File: src/rtl/imem_loader.sv
// Byte-stream program loader: writes a length-prefixed image into the byte-addressed IMEM and holds the core until it is in.
// Optional trailing checksum byte: define IMEM_LOADER_CHECKSUM_EN.
module imem_loader #(
    parameter int MEM_NBYTE = 4096,
    parameter int ADDR_W    = 32
) (
    input  logic              clk,
    input  logic              rst,
    input  logic              start,
    input  logic              in_valid,
    input  logic [7:0]        in_data,
    output logic              in_ready,
    output logic              mem_we,
    output logic [ADDR_W-1:0] mem_addr,
    output logic [7:0]        mem_wdata,
    output logic              busy,
    output logic              done,
    output logic              err,
    output logic              cpu_hold
);

    // Handshake: a stream byte is consumed on every rising edge where in_valid && in_ready;
    // in_valid while in_ready is low simply stalls, the byte is presented again later.
`ifdef IMEM_LOADER_CHECKSUM_EN
    typedef enum logic [2:0] {IDLE, LEN_LO, LEN_HI, DATA, CHECK, DONE} state_t;
`else
    typedef enum logic [2:0] {IDLE, LEN_LO, LEN_HI, DATA, DONE} state_t;
`endif

    localparam logic [31:0] MEM_LIM = MEM_NBYTE;

    // state is the FSM register; checkers may bind to it directly.
    state_t      state;
    logic [15:0] len;
    logic [15:0] cnt;
    logic [15:0] len_full;
    logic        xfer;
`ifdef IMEM_LOADER_CHECKSUM_EN
    logic [7:0]  sum;
`endif

    assign xfer     = in_valid && in_ready;
    assign len_full = {in_data, len[7:0]};

    // Status outputs are pure decodes of the state register.
    assign in_ready = (state != IDLE) && (state != DONE);
    assign busy     = (state != IDLE);
    assign done     = (state == DONE);

    always_ff @(posedge clk) begin
        if (rst) begin
            state     <= IDLE;
            len       <= '0;
            cnt       <= '0;
            mem_we    <= 1'b0;
            mem_addr  <= '0;
            mem_wdata <= '0;
            err       <= 1'b0;
            cpu_hold  <= 1'b1;
`ifdef IMEM_LOADER_CHECKSUM_EN
            sum       <= '0;
`endif
        end else begin
            mem_we <= 1'b0;
            case (state)
                IDLE: begin
                    if (start) begin
                        state    <= LEN_LO;
                        err      <= 1'b0;
                        cpu_hold <= 1'b1;
                        cnt      <= '0;
`ifdef IMEM_LOADER_CHECKSUM_EN
                        sum      <= '0;
`endif
                    end
                end
                LEN_LO: begin
                    if (xfer) begin
                        len[7:0] <= in_data;
                        state    <= LEN_HI;
                    end
                end
                LEN_HI: begin
                    if (xfer) begin
                        len[15:8] <= in_data;
                        if ({16'd0, len_full} > MEM_LIM) err <= 1'b1;
                        if (len_full == 16'd0) begin
`ifdef IMEM_LOADER_CHECKSUM_EN
                            state <= CHECK;
`else
                            state <= DONE;
`endif
                        end else begin
                            state <= DATA;
                        end
                    end
                end
                DATA: begin
                    if (xfer) begin
                        // Bytes beyond the memory are consumed but never written; address/data hold.
                        if ({16'd0, cnt} < MEM_LIM) begin
                            mem_we    <= 1'b1;
                            mem_addr  <= ADDR_W'(cnt);
                            mem_wdata <= in_data;
                        end
                        cnt <= cnt + 16'd1;
`ifdef IMEM_LOADER_CHECKSUM_EN
                        sum <= sum + in_data;
`endif
                        if (cnt == len - 16'd1) begin
`ifdef IMEM_LOADER_CHECKSUM_EN
                            state <= CHECK;
`else
                            state <= DONE;
`endif
                        end
                    end
                end
`ifdef IMEM_LOADER_CHECKSUM_EN
                CHECK: begin
                    if (xfer) begin
                        if (in_data != sum) err <= 1'b1;
                        state <= DONE;
                    end
                end
`endif
                DONE: begin
                    // Release the core only when the image arrived intact.
                    cpu_hold <= err;
                    state    <= IDLE;
                end
                default: state <= IDLE;
            endcase
        end
    end

endmodule
File: config.mk
export PLATFORM = asap7
export DESIGN_NAME = imem_loader
export DESIGN_NICKNAME = d
export VERILOG_FILES = /design/src/rtl/imem_loader.sv
export SDC_FILE = /design/constraint.sdc
export NUM_CORES = 1
export LEC_CHECK = 0
export BUFFER_PORTS_ARGS = -buffer_cell BUFx2_ASAP7_75t_R
export CORE_MARGIN = 2
export CORE_UTILIZATION = 46
export CORNER = BC
export DETAILED_ROUTE_END_ITERATION = 12
export PLACE_DENSITY = 0.73
export SYNTH_ARGS = -nofsm -noshare
export SYNTH_HDL_FRONTEND = slang
export SYNTH_SLANG_ARGS = --single-unit
File: constraint.sdc
# times in ps, capacitances in fF
create_clock -name clk -period 260 [get_ports clk]
set_input_delay 26 -clock clk [delete_from_list [all_inputs] [get_ports clk]]
set_output_delay 26 -clock clk [all_outputs]
set_load 2 [all_outputs]
---- After elaboration in Yosys (flattened, before gate mapping) ----
Cells that the tools add are included.
operators by class
  add/sub/neg operators ................... 2
  order comparisons ....................... 2
  equal/unequal tests ..................... 12
  muxes and demuxes ....................... 17
  bitwise gates (word level) .............. 2
  reductions and logical operators ........ 16
operator list
  operator                                              count
  two-way mux 16 bit                                    2
  one-hot mux 16 bit (2 select lines)                   1
  two-way mux 3 bit                                     6
  adder 16 x 1 -> 16 bit, second input constant         1
  equality test 16 bit                                  1
  > comparator 16 x 13 -> 1 bit, second input constant  1
  logical NOT 16 bit                                    1
  < comparator 16 x 13 -> 1 bit, second input constant  1
  subtractor 16 x 1 -> 16 bit, second input constant    1
  != test 2 bit, second input constant                  6
  one-hot mux 3 bit (4 select lines)                    1
  equality test 3 x 2 -> 1 bit, second input constant   2
  AND reduction 2 bit                                   3
  AND reduction 3 bit                                   2
  nonzero test 2 bit                                    3
  two-way mux 1 bit                                     5
  AND reduction 5 bit                                   1
  one-hot mux 1 bit (2 select lines)                    2
  AND reduction 4 bit                                   1
  equality test 3 x 1 -> 1 bit, second input constant   1
  equality test 3 bit, second input constant            1
  logical NOT 3 bit                                     1
  != test 3 bit, second input constant                  1
  nonzero test 3 bit                                    1
  other kinds (3)                                       5
storage, ports and cells
  flip-flop bits (word level) ............. 62
  input bits .............................. 12
  output and inout bits ................... 46
  logic and storage cells ................. 60

---- Longest topological paths before layout ----
Gate-level depths: netlist of run 1.
  depth in word-level cells ............... 5
  depth in mapped cells ................... 9
  gate-level depth less buffers ........... 8

---- Least setup slack after synthesis of run 1 ----
Ideal clock, no wire load.
  kind .................................... register to register
  from .................................... register len[2]
  to ...................................... register state[2]
  setup time .............................. 15.2 ps
  arrival ................................. 228.9 ps
  required time ........................... 244.8 ps
  slack ................................... 15.8 ps
  stages on the path, launching flop included .. 9
  buffers on the path ..................... 1
  clock period less this slack ............ 244.2 ps
  cell sequence ........................... DFFHQNx1 > BUFx6f > AND5x1 > AND3x1 > XNOR2x2 > OR5x1 > OR4x1 > OA33x2 > NOR2x2
between the ends
  cells in the longest elaborated chain, start to end .. 4
  elaborated cells on any way between the ends .. 8
  those cells by class .................... add/sub (1); eq/ne (2); mux (3); reduce/logical (2)
ends and longest elaborated chain
  what                                                                                        line     source
  from (decl)                                                                                 34       logic [15:0] len;
  from (signal assigned)                                                                      79       len[7:0] <= in_data;
  subtractor 16 x 1 -> 16 bit / logical NOT 16 bit (equally long branches)                    110, 87
  equality test 16 bit / two-way mux 3 bit (equally long branches)                            110, 87
  != test 2 bit (no line) / two-way mux 3 bit (equally long branches)                         --
  AND reduction 5 bit (no line) / one-hot mux 3 bit (4 select lines) (equally long branches)  --
  to (signal assigned)                                                                        114      state <= DONE;
  to (signal assigned)                                                                        130      state <= IDLE;
  to (signal assigned)                                                                        132      default: state <= IDLE;
  to (decl)                                                                                   33       state_t state;
Several ways; a longest one is shown, not always the timed one. The select of a mux whose other input is x is not followed.
A chain may end at the register's enable or synchronous reset.

---- Final worst setup path of run 1 ----
  from .................................... register len[3]
  to ...................................... register state[2]
Same word-level chain as after synthesis.

==> run metrics, run 1 <==
H-tree depth 3; synthesis-to-layout area growth 13.4%; Crit path depth 7; largest net degree at the start of global routing 25; wire length on M2 roughly 370 um; CP arrival ~280 ps; syn_area_per_cell 0.126 um^2; Core ar. roughly 100 um^2; Worst path slowest cell DFFHQNx1; CP Buf/Inv Count 0; Startpoint Class flop; Pre-antenna DRT Iters 4; die height between 10 and 15 um; setup TNS 0 ps; storage element area 18.1 um^2; worst vdd ir 6000 uV; Netlist cell types 34; Finish-stage setup viols 0; CTS Buf Count 9; critical path fanouts, max 4; CP endpoint kind flop; number of vias per cell around 6.7; number of warnings issued by yosys 1; fin. max-slew vios 0; Via Count between 3k and 4k; max_cap viols 0; site row count 37; min Tclk post-route ~240 ps; I/O Buffers 41; max_slew headroom 0.606; I/O pin cnt 58; WP data required 297 ps; Non-Filler Instances about 500; Fin. Hold Viols 0; fmax ~4100 MHz; vias in the first global route ~3.1k; Slew @ Worst Pin about 130 ps; Placed Cells about 490; FF-to-FF End state[2]; Clock transition at path regs roughly 25 ps; Critical Path Start len[3]; critical path class flop to flop; diode count 0; Residual DRC 0; R2R cell count 7; Fill cells 563; Die Wd ~14 um; CP top delay family simple AND/OR/NAND/NOR gates; min-delay worst type input pin to flop; leakage about 36 nW; flops & latches, synth 62; pwr dens 23400 nW/um^2; CTS tree done; # clock sinks just over 60; CP endpoint state[2]; M3 Routed Length 457 um; Synth top area share 0.381; Detail Route Antenna Nets 0; Synth area leader DFFHQNx1; crit path cell chain AND5x1 -> AND3x1 -> XNOR2x2 -> OR5x1 -> OR4x1 -> OA33x2 -> NOR2x2; reg2reg setup slack roughly 18 ps; fin crit share 0.930; Multi-input gate area between 20 and 25 um^2; Clock Tree Root BUFx2; CP peak stage delay a little under 50 ps; RSZ-0062 raised after global routing false; mapped cell area 47.4 um^2; grt total ovfl 0; Die Area around 200 um^2; DP HPWL about 730 um; WL M4 about 83 um; DR WL/cell 1.89 um; routed wire length ~960 um; Worst-Skew Late Latency 46 ps; starting density of the core 0.470; share of layout cells above drive strength 1 0.391; clock buffer depth 2; Clock Skew 4.00 ps; Post-Synthesis Cells between 300 and 400; GPL Wtd Cong just under 0.6; Initial DRC Count ~110; r2r startpoint len[3]; outcome complete, no violations; nets ~440; sequential area share after synthesis 0.381; Tot GR Track Use 0.0583; top cells by area, synth DFFHQNx1 38%, OA211x2 10%, XNOR2x2 5.7%; first-pass GRT wire length ~1500 um
what timing repair did:
action,4_1_cts,5_1_grt
gates resized for setup,0,0
endpoints found under the hold margin,1,4
setup buffers,0,0
hold buffers,1,3
metal layers:
layer | vias up | share of wire | GRT usage
M1 | 1355 | - | -
M2 | 1787 | 0.38 | 0.127
M3 | 180 | 0.48 | 0.116
M4 | 50 | 0.087 | 0.0217
M5 | 0 | 0.050 | 0.0198
M6 | 0 | 0 | 0
M7 | - | 0 | 0
worst min path at each step:
stage                         endpoint  startpoint  slack [ps]  cells past startpoint
after floorplan               state[2]         rst          22                      1
after global placement        state[2]         rst          40                      2
after detailed placement      state[2]         rst          40                      2
after CTS                     state[2]         rst         0.8                      3
after global routing      mem_wdata[7]  in_data[7]         0.1                      2
final                          len[13]  in_data[5]           2                      2
cell families (layout without fill, tap and decap cells):
logic type	count (synthesis)	count (layout)	synth area share
AOI/OAI and AO/OA	88	88	0.209
buffers and inverters	92	130	0.110
xor gates and xnor gates	23	23	0.0781
other	1	16	0.000922
and+or+nand+nor	111	111	0.220
DFF	62	62	0.381
metrics by stage:
step | instance area [um^2] | hold WS, ps | setup WS [ps] | util | power (mW)
final | 53.8 | 1.51 | 18.1 | 0.533 | 1.26
after global routing | 53.8 | 0.103 | 15.2 | 0.533 | 1.29
after CTS | 53.6 | 0.752 | 19.7 | 0.531 | 1.26
after detailed placement | 51.7 | 40.2 | 18.0 | 0.512 | 0.970
after global placement | 51.7 | 40.0 | 19.0 | 0.512 | 0.964
after floorplan | 48.1 | 21.5 | 15.8 | - | 0.913
registers in the layout, indices dropped and copies added (netlist names):
signal / flops
mem_addr: 16
err: 1
cnt: 16
mem_we: 1
len: 16
state: 3
mem_wdata: 8
cpu_hold: 1
cells in the final DEF, fill, tap and decap left out, drive strengths merged, types with 12 or more instances in the layout:
master	n
AND2	12
XNOR2	18
OR4	12
OA211	42
AND3	23
NAND2	29
BUF	73
DFFHQN	62
TIELO	16
INV	57
AO21	26
layout make-up:
type,count,share of cell area
Clock buffer,14,0.0325
Clock inverter,1,0.00136
Inverter,56,0.0458
Multi-Input combinational cell,222,0.447
Sequential cell,62,0.336
Tap cell,74,0.0401
Tie cell,16,0.0130
Timing Repair Buffer,59,0.0837
synthesized netlist by cell type (all sizes together):
cell,number
DFFHQN,62
AO32,1
OA21,5
XOR2,5
TIELO,1
OR5,3
AOI211,2
OAI21,5
AOI221,1
OR3,11
BUF,36
OR2,4
OA31,2
AND5,1
AOI21,2
OA211,42
OR4,12
NAND3,3
OA33,1
NOR2,4
AO221,1
AND2,12
NAND2,29
AO21,26
AND4,9
AND3,23
XNOR2,18
INV,56
where the power goes:
group / switching (mW) / leakage (nW) / total (mW) / internal [mW]
Clock: 0.133 / 1.48 / 0.298 / 0.164
Combinational: 0.232 / 24.1 / 0.504 / 0.272
Sequential: 0.0320 / 10.2 / 0.455 / 0.423
No activity file was read; power rests on OpenSTA's default activity.
==> inputs of run 2 (changes only) <==
Settings changed: ABC_AREA set to 1.
==> run metrics, run 2 <==
# clock sinks 62 (unchanged); leakage 35.8 nW (was 35.7 nW); Initial DRC Count 67 (was 106); max_slew headroom 0.688 (was 0.606); Clock Skew 3.84 ps (was 4.00 ps); sequential area share after synthesis 0.348 (was 0.381); RSZ-0062 raised after global routing false (unchanged); dpl cell area 56.0 um^2 (was 51.7 um^2); Slew @ Worst Pin 99.7 ps (was 126 ps); Sw Ratio 0.421 (was 0.316); DP HPWL 779 um (was 729 um); die height 14.6 um (was 14.2 um); CTS tree done (unchanged); outcome complete, no violations (unchanged); first-pass GRT wire length 1590 um (was 1520 um); min Tclk post-route 239 ps (was 242 ps); critical path fanouts, max 11 (was 4); Worst-Skew Late Latency 46 ps (about the same); starting density of the core 0.480 (was 0.470); Fill cells 584 (was 563); I/O pin cnt 58 (unchanged); pwr dens 26100 nW/um^2 (was 23400 nW/um^2); setup TNS 0 ps (unchanged); diode count 0 (unchanged); max_cap viols 0 (unchanged); most frequent cells in the layout 83 x INVx1, 66 x NAND2x1, 62 x BUFx2, 62 x DFFHQNx1, 30 x NOR2x1 (was 62 x DFFHQNx1, 55 x INVx1, 55 x BUFx2); power share of the sequential group 0.329 (was 0.362); H-tree depth 3 (unchanged); DR WL/cell 1.72 um (was 1.89 um); pre-CTS setup slack 21.9 ps (was 18.0 ps); site row count 38 (was 37); flops & latches, synth 62 (unchanged); WP data required 298 ps (was 297 ps); largest net degree at the start of global routing 40 (was 25); Detail Route Antenna Nets 0 (unchanged); critical path class flop to flop (unchanged); Die Area 214 um^2 (was 200 um^2); async set or reset register ratio after synthesis 0 (unchanged); GPL Wtd Cong 0.543 (was 0.592); share of layout cells above drive strength 1 0.305 (was 0.391); nets 499 (was 438); Post-Synthesis Cells 435 (was 377); Switch Pwr 0.640 mW (was 0.397 mW); CP arrival 277 ps (was 279 ps); Fin. Hold Viols 0 (unchanged); biggest regs cnt x16, len x16, mem_addr x16 (unchanged); most common cell after layout, fill and taps aside INVx1 (was DFFHQNx1); fin area 58.2 um^2 (was 53.8 um^2); Finish-stage setup viols 0 (unchanged); Die Wd 14.6 um (was 14.2 um); Core ar. 108 um^2 (was 101 um^2); syn_area_per_cell 0.119 um^2 (was 0.126 um^2); Pre-antenna DRT Iters 4 (unchanged); Clock power frac 0.169 (was 0.237); fin. max-slew vios 0 (unchanged); worst vdd ir 9610 uV (was 6000 uV); Post-synth top flop DFFHQNx1 (unchanged); fin crit share 0.919 (was 0.930); min-delay worst type input pin to flop (unchanged); Clock Tree Root BUFx2 (unchanged); grt total ovfl 0 (unchanged); synthesis-to-layout area growth 12.3% (was 13.4%); mapped cell area 51.9 um^2 (was 47.4 um^2); Int Pwr 0.881 mW (was 0.860 mW); total power 1.52 mW (was 1.26 mW); Tot GR Track Use 0.0574 (was 0.0583); Netlist cell types 32 (was 34); Logic pwr share 0.502 (was 0.401); CTS Buf Count 9 (unchanged); final worst slack 21.1 ps (was 18.1 ps); Post-CTS Setup Inserts 0 (unchanged); routed wire length 978 um (was 955 um); CP endpoint kind flop (unchanged); Startpoint Class flop (unchanged); most common cell in the synthesized netlist INVx1 (was DFFHQNx1); Clock transition at path regs 23 ps (was 25 ps); number of warnings issued by yosys 1 (unchanged); Residual DRC 0 (unchanged); clock buffer depth 2 (unchanged); Via Count 3503 (was 3372); I/O Buffers 41 (unchanged); vias in the first global route 3343 (was 3073); number of vias per cell 6.17 (was 6.69); top cells by area, synth DFFHQNx1 35%, NAND2x1 11%, INVx1 7.0% (was DFFHQNx1 38%, OA211x2 10%, XNOR2x2 5.7%); Synth area leader DFFHQNx1 (unchanged); fmax 4190 MHz (was 4130 MHz); commonest cells in the netlist 83 x INVx1, 66 x NAND2x1, 62 x DFFHQNx1 (was 62 x DFFHQNx1, 55 x INVx1, 42 x OA211x2); Synth top area share 0.348 (was 0.381)
-- run 2: cell types whose count changed in the layout (fill, tap and decap cells not counted), moves of 14 or more --
| cell | before | now |
|---|---|---|
| AO21x1 | 26 | 11 |
| INVx1 | 55 | 83 |
| NOR2x1 | 3 | 30 |
| OA211x2 | 42 | 28 |
| XNOR2x2 | 17 | 3 |
| NAND2x1 | 29 | 66 |
-- run 2: kinds of logic (layout without fill, tap and decap cells) --
group,Yosys count,count (layout),share of synthesized area
AO/OA/AOI/OAI,86,86,0.188
flip-flops,62,62,0.348
buffers and inverters,116,158,0.118
AND/OR/NAND/NOR,157,157,0.304
XOR/XNOR,13,13,0.0405
other,1,16,0.000843
-- run 2: path summary, 6_finish.rpt --
path | from | to | slack, ps | cells past startpoint
worst min-delay path | in_data[2] | len[10] | 9 | 3
worst min register to register | len[15] | len[15] | 39 | 1
worst max-delay path | state[1] | cnt[15] | 21 | 9
worst max register to register | state[1] | cnt[15] | 21 | 9
-- run 2: area by class of cell --
cell class                 count  area [um^2]  area share
clock buffer                  14         1.43      0.0245
clock inverter                 2        0.146     0.00250
inverter                      87         3.88      0.0666
multi-input combinational    256         27.7       0.475
sequential                    62         18.1       0.310
tap                           76         2.22      0.0380
tie                           16        0.700      0.0120
timing repair buffer          55         4.14      0.0711
-- run 2: timing repair --
item | CTS | global route
resized for setup | 0 | 0
hold buffers | 9 | 0
endpoints found under the hold margin | 9 | 0
-- run 2: worst max-delay path: stages, from the launching register on --
cell and delay, ps:
DFFHQNx1 55, NAND2x2 25, NOR2x2 14, AND2x2 23, NOR2x2 11, INVx2 22, NAND3x2 29, NOR3x1 20
AND2x2 21, NOR2x1 8
-- run 2: routing by layer --
metal  vias to the layer above  routed length (um)  global-route usage  share of wire
M2                        1853                 394               0.124           0.40
M4                          40                  96              0.0249          0.098
M1                        1444                   -                   -              -
M6                           0                   0                   0              0
M7                           -                   0                   0              0
M5                           0                  32              0.0204          0.033
M3                         166                 455               0.111           0.47
-- run 2: stage by stage --
step,cells,hold WS (ps),utilization
finish,568,8.95,0.539
global route,568,6.17,0.539
floorplan,450,31.6,-
detailed placement,543,38.9,0.518
CTS,568,7.38,0.539
global placement,543,38.8,0.518
-- run 2: power by group through the flow --
| stage | clock network, mW | registers, mW | logic, mW |
|---|---|---|---|
| 6_report | 0.257 | 0.501 | 0.763 |
| 5_1_grt | 0.270 | 0.504 | 0.803 |
| 4_1_cts | 0.260 | 0.501 | 0.768 |
| 3_5_place_dp | 0 | 0.516 | 0.762 |
| 3_3_place_gp | 0 | 0.515 | 0.755 |
| 2_1_floorplan | 0 | 0.511 | 0.691 |
==> inputs of run 3 (changes only) <==
Settings changed: CTS_BUF_LIST set to BUFx16f_ASAP7_75t_R.
==> run metrics, run 3 (synthesis results as in run 2) <==
Initial DRC Count 65 (was 67); fin crit share 0.914 (was 0.919); Startpoint Class flop (unchanged); worst vdd ir 10400 uV (was 9610 uV); M3 Routed Length 465 um (was 455 um); CP endpoint kind flop (unchanged); clock buffer depth 2 (unchanged); Worst path slowest cell DFFHQNx1 (unchanged); Detail Route Antenna Nets 0 (unchanged); max_slew headroom 0.688 (about the same); Clock transition at path regs 8 ps (was 23 ps); crit path cell chain NAND2x2 -> NOR2x2 -> AND2x2 -> NOR2x2 -> INVx2 -> NAND3x2 -> NOR3x1 -> AND2x2 -> NOR2x1 (unchanged); # clock sinks 62 (unchanged); Pre-antenna DRT Iters 4 (unchanged); synthesis-to-layout area growth 14.8% (was 12.3%); Die Area 214 um^2 (unchanged); critical path fanouts, max 11 (unchanged); fin. max-slew vios 0 (unchanged); die height 14.6 um (unchanged); largest net degree at the start of global routing 40 (unchanged); vias in the first global route 3323 (was 3343); share of layout cells above drive strength 1 0.286 (was 0.305); Post-CTS Setup Inserts 0 (unchanged); hold slack 8.42 ps (was 8.95 ps); biggest regs cnt x16, len x16, mem_addr x16 (unchanged); site row count 38 (unchanged); min-delay worst type input pin to flop (unchanged); fmax 4210 MHz (was 4190 MHz); min Tclk post-route 238 ps (was 239 ps); Core ar. 108 um^2 (unchanged); starting density of the core 0.480 (unchanged); grt total ovfl 0 (unchanged); routed wire length 983 um (was 978 um); WL M4 102 um (was 96 um); max_cap viols 0 (unchanged); nets 490 (was 499); I/O Buffers 41 (unchanged); Clock Skew 3.49 ps (was 3.84 ps); CP peak stage delay 51 ps (was 55 ps); most frequent cells in the layout 86 x INVx1, 66 x NAND2x1, 62 x DFFHQNx1 (was 83 x INVx1, 66 x NAND2x1, 62 x BUFx2, 62 x DFFHQNx1, 30 x NOR2x1); Finish-stage setup viols 0 (unchanged); GPL Wtd Cong 0.543 (unchanged); leakage 37.7 nW (was 35.8 nW); Slew @ Worst Pin 100 ps (was 99.7 ps); I/O pin cnt 58 (unchanged); CTS Buf Count 9 (unchanged); diode count 0 (unchanged); storage element area 18.1 um^2 (unchanged); Worst-Skew Late Latency 37 ps (was 46 ps); CP arrival 264 ps (was 277 ps); dpl cell area 56.0 um^2 (unchanged); first-pass GRT wire length 1590 um (about the same); Clock Tree Root BUFx16f (was BUFx2); Fin. Hold Viols 0 (unchanged); DP HPWL 779 um (unchanged); CP top delay family simple AND/OR/NAND/NOR gates (unchanged); post-cts hold buffer count 0 (was 9); CP Buf/Inv Count 1 (unchanged); number of vias per cell 6.17 (about the same); DR WL/cell 1.76 um (was 1.72 um); H-tree depth 3 (unchanged); Residual DRC 0 (unchanged); Tot GR Track Use 0.0574 (about the same); WP data required 286 ps (was 298 ps); post_cts resized 0 (unchanged); wire length on M2 390 um (was 394 um); setup TNS 0 ps (unchanged); critical path class flop to flop (unchanged); Multi-input gate area 27.7 um^2 (unchanged); most common cell after layout, fill and taps aside INVx1 (unchanged); fin area 59.6 um^2 (was 58.2 um^2); pwr dens 30100 nW/um^2 (was 26100 nW/um^2); Die Wd 14.6 um (unchanged); RSZ-0062 raised after global routing false (unchanged); Via Count 3447 (was 3503); Fill cells 576 (was 584); outcome complete, no violations (unchanged); CTS tree done (unchanged)
## run 3: cell count changes in the layout (fill, tap and decap cells not counted)
cell	change
BUFx24	-1
BUFx2	-21
INVx1	+3
INVx2	+1
BUFx16f	+10
BUFx4f	-1
## run 3: report_power, final
group          internal [mW]  switching (mW)  leakage [nW]
sequential             0.453          0.0548          10.2
combinational          0.309           0.453          24.1
clock                  0.355           0.170          3.44
## run 3: final timing paths
kind | slack [ps] | endpoint | from | cells past startpoint
worst min-delay path | 8 | len[10] | in_data[2] | 2
worst min register to register | 39 | len[15] | len[15] | 1
worst max-delay path | 22 | cnt[15] | state[1] | 9
worst max register to register | 22 | cnt[15] | state[1] | 9
## run 3: cell type report
type / instances / share of cell area
Timing Repair Buffer: 46 / 0.0585
Sequential cell: 62 / 0.304
Clock inverter: 6 / 0.00563
Multi-Input combinational cell: 256 / 0.464
Inverter: 87 / 0.0651
Tie cell: 16 / 0.0118
Tap cell: 76 / 0.0372
Clock buffer: 10 / 0.0539
## run 3: per-layer routing
metal	GRT usage	part of all wire
M3	0.112	0.47
M7	0	0
M6	0	0
M2	0.124	0.40
M5	0.0158	0.026
M4	0.0282	0.10
## run 3: per-stage QoR
stage	utilization	instances	total power, mW	setup slack, ps
floorplan	-	450	1.20	35.7
finish	0.551	559	1.79	22.5
detailed placement	0.518	543	1.28	21.9
CTS	0.551	559	1.80	24.3
global route	0.551	559	1.85	13.9
global placement	0.518	543	1.27	27.2
